**src/rtl/idct_row_feeder.sv**
```systemverilog
// Row feeder for the 8-tap systolic IDCT row stage: gathers c0..c7 serially and
// issues them skewed, one lane per cycle. Define IDCT_FEED_DOUBLE_BUF_EN for ping-pong buffering.
module idct_row_feeder (
  input  logic               clk,
  input  logic               reset,
  input  logic signed [15:0] coef_in,
  input  logic               coef_valid,
  output logic               coef_ready,
  input  logic [5:0]         cfg_shift,
  input  logic [5:0]         cfg_add,
  output logic signed [24:0] d_in_1,
  output logic signed [24:0] d_in_2,
  output logic signed [24:0] d_in_3,
  output logic signed [24:0] d_in_4,
  output logic signed [24:0] d_in_5,
  output logic signed [24:0] d_in_6,
  output logic signed [24:0] d_in_7,
  output logic signed [24:0] d_in_8,
  output logic [7:0]         lane_valid,
  output logic [5:0]         shift,
  output logic [5:0]         add,
  output logic               busy
);

  typedef enum logic [1:0] {IDLE, LOAD, ISSUE} state_t;

`ifdef IDCT_FEED_DOUBLE_BUF_EN
  localparam int NBUF = 2;
  logic       wr_sel_q, wr_sel_d;
  logic       iss_sel_q, iss_sel_d;
  logic [1:0] full_q, full_d;
`else
  localparam int NBUF = 1;
  logic wr_sel_q;
  logic iss_sel_d;
  assign wr_sel_q  = 1'b0;
  assign iss_sel_d = 1'b0;
`endif

  state_t             state_q, state_d;
  logic [2:0]         cnt_q, cnt_d;
  logic [2:0]         iss_cnt_q, iss_cnt_d;
  logic signed [15:0] coef_q [NBUF][8];
  logic signed [15:0] coef_d [NBUF][8];
  logic [5:0]         row_shift_q [NBUF];
  logic [5:0]         row_shift_d [NBUF];
  logic [5:0]         row_add_q [NBUF];
  logic [5:0]         row_add_d [NBUF];
  logic [7:0]         lane_valid_q, lane_valid_d;
  logic signed [24:0] lane_q [8];
  logic signed [24:0] lane_d [8];
  logic [5:0]         shift_q, shift_d;
  logic [5:0]         add_q, add_d;
  logic               ready_q, ready_d;
  logic               accept, last, issue_done, start;

  always_comb begin
    accept     = coef_valid && ready_q;
    last       = accept && (cnt_q == 3'd7);
    issue_done = (state_q == ISSUE) && (iss_cnt_q == 3'd7);
    cnt_d      = accept ? cnt_q + 3'd1 : cnt_q;

    coef_d      = coef_q;
    row_shift_d = row_shift_q;
    row_add_d   = row_add_q;
    if (accept) begin
      coef_d[wr_sel_q][cnt_q] = coef_in;
      // Row parameters travel with c0 so a later cfg change cannot leak into this row.
      if (cnt_q == 3'd0) begin
        row_shift_d[wr_sel_q] = cfg_shift;
        row_add_d[wr_sel_q]   = cfg_add;
      end
    end

`ifdef IDCT_FEED_DOUBLE_BUF_EN
    start     = 1'b0;
    wr_sel_d  = wr_sel_q;
    iss_sel_d = iss_sel_q;
    full_d    = full_q;
    if (issue_done) full_d[iss_sel_q] = 1'b0;
    if (last) begin
      full_d[wr_sel_q] = 1'b1;
      wr_sel_d         = ~wr_sel_q;
    end
    // A pending row launches right behind the current one for gapless issue.
    if (issue_done && full_q[~iss_sel_q]) begin
      start     = 1'b1;
      iss_sel_d = ~iss_sel_q;
    end else if (last && ((state_q != ISSUE) || issue_done)) begin
      start     = 1'b1;
      iss_sel_d = wr_sel_q;
    end
`else
    start = last;
`endif

    if (start)                 iss_cnt_d = 3'd0;
    else if (state_q == ISSUE) iss_cnt_d = iss_cnt_q + 3'd1;
    else                       iss_cnt_d = 3'd0;

    if (start || ((state_q == ISSUE) && !issue_done)) state_d = ISSUE;
    else if (cnt_d != 3'd0)                           state_d = LOAD;
    else                                              state_d = IDLE;

`ifdef IDCT_FEED_DOUBLE_BUF_EN
    ready_d = ~(full_d[0] & full_d[1]);
`else
    ready_d = (state_d != ISSUE);
`endif

    // Skew: lane k fires k-1 cycles after lane 1; idle lanes carry zero into the adder chain.
    lane_valid_d = {lane_valid_q[6:0], start};
    for (int k = 0; k < 8; k++) begin
      lane_d[k] = '0;
      if (lane_valid_d[k])
        lane_d[k] = {{9{coef_q[iss_sel_d][k][15]}}, coef_q[iss_sel_d][k]};
    end

    shift_d = shift_q;
    add_d   = add_q;
    if (lane_valid_d[7]) begin
      shift_d = row_shift_q[iss_sel_d];
      add_d   = row_add_q[iss_sel_d];
    end
  end

  always_ff @(posedge clk) begin
    if (reset) begin
      state_q      <= IDLE;
      cnt_q        <= '0;
      iss_cnt_q    <= '0;
      lane_valid_q <= '0;
      shift_q      <= '0;
      add_q        <= '0;
      ready_q      <= 1'b0;
      for (int b = 0; b < NBUF; b++) begin
        row_shift_q[b] <= '0;
        row_add_q[b]   <= '0;
        for (int k = 0; k < 8; k++) coef_q[b][k] <= '0;
      end
      for (int k = 0; k < 8; k++) lane_q[k] <= '0;
`ifdef IDCT_FEED_DOUBLE_BUF_EN
      wr_sel_q  <= 1'b0;
      iss_sel_q <= 1'b0;
      full_q    <= '0;
`endif
    end else begin
      state_q      <= state_d;
      cnt_q        <= cnt_d;
      iss_cnt_q    <= iss_cnt_d;
      lane_valid_q <= lane_valid_d;
      shift_q      <= shift_d;
      add_q        <= add_d;
      ready_q      <= ready_d;
      coef_q       <= coef_d;
      row_shift_q  <= row_shift_d;
      row_add_q    <= row_add_d;
      lane_q       <= lane_d;
`ifdef IDCT_FEED_DOUBLE_BUF_EN
      wr_sel_q  <= wr_sel_d;
      iss_sel_q <= iss_sel_d;
      full_q    <= full_d;
`endif
    end
  end

  assign coef_ready = ready_q;
  assign lane_valid = lane_valid_q;
  assign shift      = shift_q;
  assign add        = add_q;
  assign busy       = (state_q != IDLE) || (|lane_valid_q);
  assign d_in_1     = lane_q[0];
  assign d_in_2     = lane_q[1];
  assign d_in_3     = lane_q[2];
  assign d_in_4     = lane_q[3];
  assign d_in_5     = lane_q[4];
  assign d_in_6     = lane_q[5];
  assign d_in_7     = lane_q[6];
  assign d_in_8     = lane_q[7];

endmodule

```
**config.mk**
```make
export PLATFORM = asap7
export DESIGN_NAME = idct_row_feeder
export DESIGN_NICKNAME = d
export VERILOG_FILES = /design/src/rtl/idct_row_feeder.sv
export SDC_FILE = /design/constraint.sdc
export NUM_CORES = 1
export LEC_CHECK = 0
export BUFFER_PORTS_ARGS = -buffer_cell BUFx2_ASAP7_75t_R
export CAP_MARGIN = 20
export CORE_MARGIN = 1
export CORE_UTILIZATION = 56
export CORNER = TC
export CTS_CLUSTER_DIAMETER = 15
export CTS_CLUSTER_SIZE = 16
export DETAILED_ROUTE_END_ITERATION = 16
export GPL_TIMING_DRIVEN = 0
export PLACE_DENSITY = 0.81
export SYNTH_ARGS = -nofsm -noshare
export SYNTH_HDL_FRONTEND = slang
export SYNTH_SLANG_ARGS = --single-unit
```
**constraint.sdc**
```tcl
# times in ps, capacitances in fF
create_clock -name clk -period 280 [get_ports clk]
set_clock_uncertainty 15 [all_clocks]
set_input_delay 28 -clock clk [delete_from_list [all_inputs] [get_ports clk]]
set_output_delay 28 -clock clk [all_outputs]
set_load 3 [all_outputs]
```
==> reports/summary.log, run 1 <==
qor: route.drt-wirelength-per-cell 2.17 um
qor: synthesis.synth_area 163 um2
qor: route.via_per_inst 6.81
qor: route.routed_wire_length 3.76 mm
qor: setup_path.critPathArrivalTime 265 ps
qor: grt.grt_pass1_vias 10,800
qor: power_and_ir_drop.leakage 191 nW
qor: setup_path.timing.reg2reg.worst_path_depth 6
qor: clock_tree.cts_root_buf BUFx4_ASAP7_75t_R
qor: clock_tree.clk_path_buf_depth 3
qor: setup_path.kind_of_critical_path reg2out
qor: cells_and_area.syn_to_final_growth 21.1%
qor: setup_path.reg2reg_from cnt_q[2]
qor: min_path.min_delay_path_depth 5
qor: power_and_ir_drop.fin_total_pwr 2.05 mW
qor: timing.rsz0062_at_grt yes
qor: setup_path.timing.critical_path.to_type output port
qor: place.post-dp-hpwl 2.53 mm
qor: timing.tightestPinTransition 58.8 ps
qor: cells_and_area.mostFrequentLayoutCells 493 x BUFx2_ASAP7_75t_R, 297 x DFFHQNx1_ASAP7_75t_R, 294 x INVx1_ASAP7_75t_R, 129 x NOR2x1_ASAP7_75t_R, 108 x OA211x2_ASAP7_75t_R
qor: timing.timing.setup.tns -32.0 ps
qor: synthesis.synth.distinct_cells 30
qor: grt.globalRoute.totalOverflow 0
qor: setup_path.cp_launch_type flop
qor: floorplanning.floorplan.die.width 19.0 um
qor: timing.timing.final.setup_violations 2
qor: place.io_buffers 251
qor: clock_tree.insertion_delay 97 ps
qor: floorplanning.top_level_ports 253
qor: cells_and_area.number_of_diodes_added_for_antenna_fixing 0
qor: route.drc_violation_count_after_routing 0
qor: setup_path.worstReg2RegEnd coef_q[40]
qor: clock_tree.numClockSinks 297
qor: grt.first_pass_grt_wire_length 5.58 mm
qor: clock_tree.cts_made_buffers 22
qor: synthesis.syn-instance-count 1,231
qor: cells_and_area.layout_commonest_cell BUFx2_ASAP7_75t_R
qor: outcome.run_status finished with violations
qor: grt.grt_usage 0.121
qor: floorplanning.chipHeight 19.0 um
qor: timing.final-max-slew-violation-count 0
qor: cells_and_area.num-nets-final 1,641
qor: cells_and_area.fillerInstances 1,413
qor: floorplanning.rows 62
qor: route.detail_route.iter0.violations 419
qor: synthesis.seq_area_frac_synth 0.532
qor: power_and_ir_drop.power_density 10,400 nW/um2
qor: setup_path.rrSetupSlack 2 ps
qor: synthesis.synth_nets 1,262
qor: setup_path.worst_setup_path_startpoint lane_valid[7]
qor: synthesis.synthesis.yosys.warnings 1
qor: synthesis.syn_area_per_cell 0.132 um2
qor: route.vias 11,800
qor: clock_tree.tritoncts built
qor: clock_tree.cts_htree_levels 1
qor: timing.final.period_utilization 1.10
qor: setup_path.cp_slowest_stage_delay 62 ps
qor: setup_path.critical_path.max_fanout 2
qor: route.final_antenna_net_count 0
qor: setup_path.required 237 ps
qor: synthesis.postSynthRegisterBits 297
qor: place.gp_congestion 0.585
qor: floorplanning.dieArea 363 um2
qor: route.first_pass_iteration_count_of_the_detailed_router 4
qor: run.max_cap_viol_count 0
qor: setup_path.critPathMostFrequentCell AND4x1_ASAP7_75t_R
qor: setup_path.crit_path_end busy
qor: clock_tree.cts.reportedPaths.clkPinSlew 19 ps
qor: cells_and_area.drive_above_1_share 0.429
qor: timing.worst_slack -28.2 ps
qor: timing.finalCriticalPeriod 308 ps
qor: setup_path.timing.critical_path.cells AND4x1 > AND4x1 > INVx1 > BUFx3
qor: outcome.failed_checks setup timing
qor: power_and_ir_drop.irDropWorstVdd 4.18 mV
qor: grt.grt_start_max_net_pins 17
qor: floorplanning.core 285 um2
qor: timing.timing.max_slew.rel_slack 0.816
qor: setup_path.critical_path.slowest_cell DFFHQNx1_ASAP7_75t_R
qor: timing.finalHoldViolCount 0
qor: min_path.holdCritPathClass in2reg
qor: timing.clock.fmax 3240 MHz
qor: floorplanning.initial_utilization 0.572
[sequential cells by signal, summed over array words and instances, names as in the netlist, 2 cells and up]
signal / flops
coef_q: 128
d_in_1: 16
d_in_2: 16
d_in_3: 16
d_in_4: 16
d_in_5: 16
d_in_6: 16
d_in_7: 16
d_in_8: 16
lane_valid: 8
add: 6
row_add_q: 6
row_shift_q: 6
shift: 6
cnt_q: 3
iss_cnt_q: 3
state_q: 2
[cell families (layout without fill, tap and decap cells)]
group                  Yosys count  count (layout)  synth area share
AND/OR/NAND/NOR                287             287             0.170
XOR/XNOR                         1               1          0.000985
AO/OA/AOI/OAI                  176             176             0.137
flip-flops                     297             297             0.532
buffers and inverters          470             849             0.159
[synthesized netlist by cell type, drive strengths merged]
| cell | n | area share |
|---|---|---|
| AO31 | 1 | 0.0014 |
| AOI211 | 28 | 0.030 |
| DFFHQN | 297 | 0.53 |
| NAND2 | 15 | 0.0081 |
| AO21 | 18 | 0.0098 |
| INV | 305 | 0.082 |
| NOR2 | 130 | 0.070 |
| OA31 | 2 | 0.0027 |
| OR5 | 48 | 0.034 |
| NOR3 | 2 | 0.0020 |
| AND5 | 2 | 0.0014 |
| OR4 | 34 | 0.021 |
| OR3 | 4 | 0.0021 |
| BUF | 165 | 0.077 |
| OA211 | 108 | 0.077 |
| OAI21 | 2 | 0.0014 |
| OA21 | 1 | 0.00063 |
| AO22 | 16 | 0.014 |
| XOR2 | 1 | 0.00099 |
| AND4 | 37 | 0.023 |
| AND2 | 1 | 0.00054 |
| AND3 | 5 | 0.0027 |
| OR2 | 9 | 0.0048 |
[report_power, final]
| part | internal (mW) | leakage (nW) | total, mW | switching, mW |
|---|---|---|---|---|
| Clock | 0.265 | 5.29 | 0.637 | 0.372 |
| Combinational | 0.0512 | 120 | 0.128 | 0.0771 |
| Sequential | 1.27 | 65.1 | 1.28 | 0.0105 |
[cell type report]
cell class,instances,area [um2],share of cell area
clock inverters,1,0.117,0.000592
flip-flops and latches,297,86.6,0.439
multi-input cells,464,50.3,0.255
plain buffers,163,12.6,0.0641
repair inverters,1,0.0875,0.000444
clock buffers,23,3.81,0.0193
well taps,124,3.62,0.0183
repair buffers,356,26.3,0.133
inverters,305,13.6,0.0692
[repair_timing]
item / in CTS / in global routing
gates resized for setup: 6 / 29
hold buffers: 91 / 3
pin swaps: 2 / 1
endpoints found under the hold margin: 184 / 4
setup buffers: 9 / 2
cloned: 0 / 1
setup endpoints to repair: 69 / 145
[how the worst min path moves through the flow]
stage,startpoint,to,slack (ps)
floorplan,coef_in[10],coef_q[10],22
global placement,coef_q[100],d_in_2[4],39
detailed placement,coef_q[17],d_in_7[1],39
CTS,coef_in[14],coef_q[126],0.2
global route,coef_in[12],coef_q[12],0.3
finish,coef_in[14],coef_q[126],3
[critical path: cells and delay by family (launching register included)]
kind / cells / cell delay (ps)
simple gates: 2 / 75
flops: 1 / 62
buf+inv: 2 / 31
[metrics by stage]
| step | util | std cells | instance area (um2) | hold slack (ps) | setup slack [ps] |
|---|---|---|---|---|---|
| 2_1_floorplan | - | 1231 | 163 | 21.6 | 14.8 |
| 3_3_place_gp | 0.649 | 1606 | 185 | 39.0 | -6.90 |
| 3_5_place_dp | 0.649 | 1606 | 185 | 38.9 | -9.20 |
| 4_1_cts | 0.689 | 1729 | 196 | 0.182 | -29.6 |
| 5_1_grt | 0.692 | 1734 | 197 | 0.333 | -37.9 |
| 6_report | 0.692 | 1734 | 197 | 3.30 | -28.2 |
[metal layers]
metal,vias up,routed length (um),track usage
M1,4613,-,-
M2,5979,1200,0.249
M3,944,1820,0.254
M4,244,471,0.0358
M5,12,218,0.0398
M6,12,15,0.00328
M7,-,34,0.00948
Power figures use the tool's default switching activity.
==> run 2: changes to the inputs <==
==> constraint.sdc (replaced) <==
# times in ps, capacitances in fF
create_clock -name clk -period 310 [get_ports clk]
set_clock_uncertainty 15 [all_clocks]
set_input_delay 31 -clock clk [delete_from_list [all_inputs] [get_ports clk]]
set_output_delay 31 -clock clk [all_outputs]
set_load 3 [all_outputs]
==> reports/summary.log, run 2 (same netlist as run 1, synthesis figures left out) <==
qor: power_and_ir_drop.share_comb_of_total_power 0.061
qor: cells_and_area.final_cell_area 195 um2
qor: timing.final.period_utilization 1.02
qor: min_path.holdCritPathClass in2reg
qor: floorplanning.top_level_ports 253
qor: power_and_ir_drop.p_sw 0.416 mW
qor: setup_path.critical_path.max_fanout 3
qor: cells_and_area.num-nets-final 1,626
qor: route.via_per_inst 6.84
qor: timing.worst_slack -5.32 ps
qor: clock_tree.cts_root_buf BUFx4_ASAP7_75t_R
qor: timing.hold_slack 3.58 ps
qor: route.drc_violation_count_after_routing 0
qor: setup_path.kind_of_critical_path reg2out
qor: route.first_pass_iteration_count_of_the_detailed_router 4
qor: cells_and_area.mostFrequentLayoutCells 486 x BUFx2_ASAP7_75t_R, 302 x INVx1_ASAP7_75t_R, 297 x DFFHQNx1_ASAP7_75t_R, 130 x NOR2x1_ASAP7_75t_R, 108 x OA211x2_ASAP7_75t_R
qor: timing.final-max-slew-violation-count 0
qor: place.io_buffers 251
qor: timing.rsz0062_at_grt yes
qor: clock_tree.clk_path_buf_depth 3
qor: clock_tree.cts_made_buffers 22
qor: cells_and_area.syn_to_final_growth 20.0%
qor: cells_and_area.top_register coef_q
qor: cells_and_area.layout_commonest_cell BUFx2_ASAP7_75t_R
qor: grt.grt_start_max_net_pins 17
qor: power_and_ir_drop.power.switching_fraction 0.225
qor: route.drt-wirelength-per-cell 2.18 um
qor: power_and_ir_drop.fin_total_pwr 1.84 mW
qor: timing.clock.fmax 3170 MHz
qor: clock_tree.numClockSinks 297
qor: place.post-dp-hpwl 2.53 mm
qor: route.vias 11,800
qor: setup_path.timing.critical_path.to_type output port
qor: cells_and_area.number_of_diodes_added_for_antenna_fixing 0
qor: setup_path.critPathArrivalTime 269 ps
qor: outcome.run_status finished with violations
qor: power_and_ir_drop.power_share_of_the_sequential_group 0.627
qor: run.max_cap_viol_count 0
qor: place.gp_congestion 0.585
qor: timing.finalCriticalPeriod 315 ps
qor: cells_and_area.seq_area 86.6 um2
qor: floorplanning.core 285 um2
qor: route.detail_route.iter0.violations 441
qor: floorplanning.floorplan.die.width 19.0 um
qor: setup_path.rrSetupSlack 18 ps
qor: cells_and_area.drive_above_1_share 0.416
qor: clock_tree.cts_htree_levels 1
qor: power_and_ir_drop.share_clk_of_total_power 0.312
qor: cells_and_area.largest_reg_flops 128
qor: clock_tree.cts.reportedPaths.clkPinSlew 20 ps
qor: grt.grt_pass1_vias 10,700
qor: floorplanning.rows 62
qor: power_and_ir_drop.power_density 9440 nW/um2
qor: cells_and_area.multi_input_area 50.2 um2
qor: route.routed_wire_length 3.75 mm
qor: place.dp_area 185 um2
qor: timing.tightestPinTransition 76.8 ps
qor: grt.grt_usage 0.120
qor: floorplanning.dieArea 363 um2
qor: route.final_antenna_net_count 0
qor: place.post-place-ws 20.8 ps
qor: grt.globalRoute.totalOverflow 0
qor: power_and_ir_drop.leakage 188 nW
qor: cells_and_area.utilization 0.686
qor: clock_tree.insertion_delay 96 ps
qor: floorplanning.chipHeight 19.0 um
qor: floorplanning.initial_utilization 0.572
qor: clock_tree.tritoncts built
qor: timing.finalHoldViolCount 0
qor: cells_and_area.fillerInstances 1,436
qor: grt.first_pass_grt_wire_length 5.56 mm
qor: setup_path.cp_launch_type flop
qor: power_and_ir_drop.irDropWorstVdd 3.77 mV
qor: outcome.failed_checks setup timing
qor: timing.timing.final.setup_violations 1
qor: timing.timing.max_slew.rel_slack 0.760
qor: power_and_ir_drop.power.internal 1.43 mW
qor: setup_path.required 264 ps
==> run 2: routing by layer <==
metal / routed length [um] / track usage / up-vias
M6: 15 / 0.00328 / 12
M4: 456 / 0.0345 / 227
M2: 1200 / 0.247 / 5964
M3: 1840 / 0.259 / 964
M7: 33 / 0.00948 / -
M1: - / - / 4583
M5: 199 / 0.0361 / 14
==> run 2: power groups by stage <==
stage | sequential (mW) | clock, mW | combinational (mW)
2_1_floorplan | 1.20 | 0 | 0.0613
3_3_place_gp | 1.20 | 0 | 0.0889
3_5_place_dp | 1.20 | 0 | 0.0898
4_1_cts | 1.16 | 0.576 | 0.108
5_1_grt | 1.15 | 0.608 | 0.116
6_report | 1.16 | 0.576 | 0.113
==> run 2: stage by stage <==
stage,TNS [ps],instances
5_1_grt,-13.8,1719
3_5_place_dp,0,1606
4_1_cts,-6.71,1710
3_3_place_gp,0,1606
2_1_floorplan,0,1231
6_report,-5.32,1719
==> run 2: worst paths after layout <==
kind	from	end	cells past startpoint
setup / recovery	lane_valid[6]	busy	4
hold / removal	coef_in[15]	coef_q[127]	5
setup reg to reg	cnt_q[2]	coef_q[40]	5
hold reg to reg	coef_q[8]	d_in_8[8]	1
==> run 2: worst max-delay path: stages (launching register included) <==
cell and delay [ps]:
DFFHQNx1_ASAP7_75t_R 65, AND4x1_ASAP7_75t_R 40, AND4x1_ASAP7_75t_R 37, INVx1_ASAP7_75t_R 10, BUFx3_ASAP7_75t_R 21
==> run 2: repair_timing <==
action,4_1_cts,5_1_grt
endpoints found under the setup margin,3,3
setup buffers,4,5
resized for setup,6,2
pin swaps,1,1
endpoints found under the hold margin,170,5
hold buffers,76,4
==> run 2: cell type report <==
type / instances / share of cell area
inverter: 305 / 0.0688
buffer: 165 / 0.0648
sequential: 297 / 0.443
tap: 124 / 0.0185
timing repair buffer: 340 / 0.128
clock buffer: 23 / 0.0195
clock inverter: 1 / 0.000597
multi-input combinational: 464 / 0.257
==> run 3: changes to the inputs <==
--- a/config.mk
+++ b/config.mk
@@ -7,13 +7,14 @@
 export LEC_CHECK = 0
 export BUFFER_PORTS_ARGS = -buffer_cell BUFx2_ASAP7_75t_R
 export CAP_MARGIN = 20
-export CORE_MARGIN = 1
+export CORE_MARGIN = 2
 export CORE_UTILIZATION = 56
 export CORNER = TC
 export CTS_CLUSTER_DIAMETER = 15
 export CTS_CLUSTER_SIZE = 16
 export DETAILED_ROUTE_END_ITERATION = 16
 export GPL_TIMING_DRIVEN = 0
+export HOLD_SLACK_MARGIN = 10.0
 export PLACE_DENSITY = 0.81
 export SYNTH_ARGS = -nofsm -noshare
 export SYNTH_HDL_FRONTEND = slang
==> reports/summary.log, run 3 (same netlist as run 1, synthesis figures left out) <==
qor: outcome.run_status finished with violations
qor: outcome.failed_checks setup timing
qor: place.io_buffers 251
qor: cells_and_area.top_register coef_q
qor: route.via_per_inst 6.79
qor: clock_tree.clk_path_buf_depth 3
qor: clock_tree.numClockSinks 297
qor: timing.finalCriticalPeriod 314 ps
qor: min_path.holdCritPathClass in2reg
qor: floorplanning.rows 62
qor: place.post-dp-hpwl 2.79 mm
qor: cells_and_area.largest_reg_flops 128
qor: timing.final.period_utilization 1.01
qor: grt.grt_usage 0.105
qor: timing.timing.final.setup_violations 1
qor: cells_and_area.number_of_diodes_added_for_antenna_fixing 0
qor: floorplanning.core 284 um2
qor: route.drt-wirelength-per-cell 2.28 um
qor: place.placedCellCount 1,606
qor: timing.final-max-slew-violation-count 0
qor: grt.globalRoute.totalOverflow 0
qor: timing.clock.fmax 3190 MHz
qor: timing.finalHoldViolCount 0
qor: timing.timing.max_slew.rel_slack 0.750
qor: setup_path.cp_launch_type flop
qor: clock_tree.insertion_delay 97 ps
qor: clock_tree.cts.reportedPaths.clkPinSlew 21 ps
qor: timing.worst_slack -3.56 ps
qor: route.detail_route.iter0.violations 357
qor: cells_and_area.multi_input_area 50.2 um2
qor: cells_and_area.final_cells 1,750
qor: run.max_cap_viol_count 0
qor: floorplanning.initial_utilization 0.573
qor: cells_and_area.seq_area 86.6 um2
qor: setup_path.critical_path.max_fanout 2
qor: cells_and_area.drive_above_1_share 0.427
qor: clock_tree.cts_htree_levels 1
qor: power_and_ir_drop.power_density 9330 nW/um2
qor: cells_and_area.layout_commonest_cell BUFx2_ASAP7_75t_R
qor: setup_path.timing.critical_path.to_type output port
qor: grt.grt_start_max_net_pins 17
qor: floorplanning.top_level_ports 253
qor: timing.rsz0062_at_grt yes
qor: floorplanning.dieArea 443 um2
qor: power_and_ir_drop.leakage 191 nW
qor: setup_path.required 264 ps
qor: route.drc_violation_count_after_routing 0
qor: route.vias 11,900
qor: setup_path.critPathArrivalTime 268 ps
qor: route.routed_wire_length 4.00 mm
qor: place.post-place-ws 22.0 ps
qor: timing.hold_slack 13.2 ps
qor: grt.grt_pass1_vias 10,700
qor: route.final_antenna_net_count 0
qor: clock_tree.cts_root_buf BUFx4_ASAP7_75t_R
qor: grt.first_pass_grt_wire_length 5.89 mm
qor: timing.timing.setup.tns -3.56 ps
qor: cells_and_area.mostFrequentLayoutCells 516 x BUFx2_ASAP7_75t_R, 302 x INVx1_ASAP7_75t_R, 297 x DFFHQNx1_ASAP7_75t_R, 130 x NOR2x1_ASAP7_75t_R, 108 x OA211x2_ASAP7_75t_R
qor: route.first_pass_iteration_count_of_the_detailed_router 4
qor: cells_and_area.syn_to_final_growth 21.4%
qor: cells_and_area.num-nets-final 1,657
qor: place.gp_congestion 0.576
qor: power_and_ir_drop.irDropWorstVdd 4.16 mV
qor: timing.tightestPinTransition 79.9 ps
qor: cells_and_area.fillerInstances 1,392
qor: cells_and_area.utilization 0.696
qor: floorplanning.floorplan.die.width 21.0 um
qor: floorplanning.chipHeight 21.0 um
qor: clock_tree.tritoncts built
qor: setup_path.kind_of_critical_path reg2out
qor: clock_tree.cts_made_buffers 22
[run 3: metal layers]
metal,GRT usage,wire length (um)
M4,0.0473,633
M5,0.0319,226
M7,0.00425,19
M3,0.217,1870
M2,0.214,1240
M6,0.000840,4
[run 3: stage by stage]
stage / total power, mW / instance area, um2
6_report: 1.84 / 198
5_1_grt: 1.88 / 198
4_1_cts: 1.84 / 197
3_5_place_dp: 1.29 / 185
3_3_place_gp: 1.29 / 185
2_1_floorplan: 1.26 / 163
[run 3: path summary, 6_finish.rpt]
path,slack [ps],start,cells past startpoint,end
setup reg to reg,10,cnt_q[2],9,coef_q[12]
setup / recovery,-4,lane_valid[7],4,busy
hold reg to reg,34,coef_q[22],1,d_in_7[6]
hold / removal,13,coef_in[1],5,coef_q[65]
[run 3: power breakdown]
part	internal (mW)	switching [mW]	leakage (nW)	total, mW
Combinational	0.0462	0.0693	121	0.116
Sequential	1.15	0.00965	65.1	1.16
Clock	0.239	0.334	5.29	0.573
Total	1.43	0.413	191	1.84
[run 3: repair_timing]
action                                  4_1_cts  5_1_grt
pin swaps                                     1        0
setup buffers                                 4        6
endpoints found under the hold margin       202        1
hold buffers                                109        1
resized for setup                             6        2
endpoints found under the setup margin        3        3
[run 3: layout make-up]
| cell class | instances | share of cell area |
|---|---|---|
| well taps | 124 | 0.0183 |
| flip-flops and latches | 297 | 0.438 |
| clock buffers | 23 | 0.0193 |
| multi-input cells | 464 | 0.254 |
| inverters | 305 | 0.0680 |
| plain buffers | 165 | 0.0640 |
| clock inverters | 1 | 0.000590 |
| repair buffers | 371 | 0.138 |
[run 3: critical path: stages (launching register included)]
cell and delay, ps:
DFFHQNx1_ASAP7_75t_R 64, AND4x1_ASAP7_75t_R 38, AND4x1_ASAP7_75t_R 34, INVx1_ASAP7_75t_R 10
BUFx3_ASAP7_75t_R 22
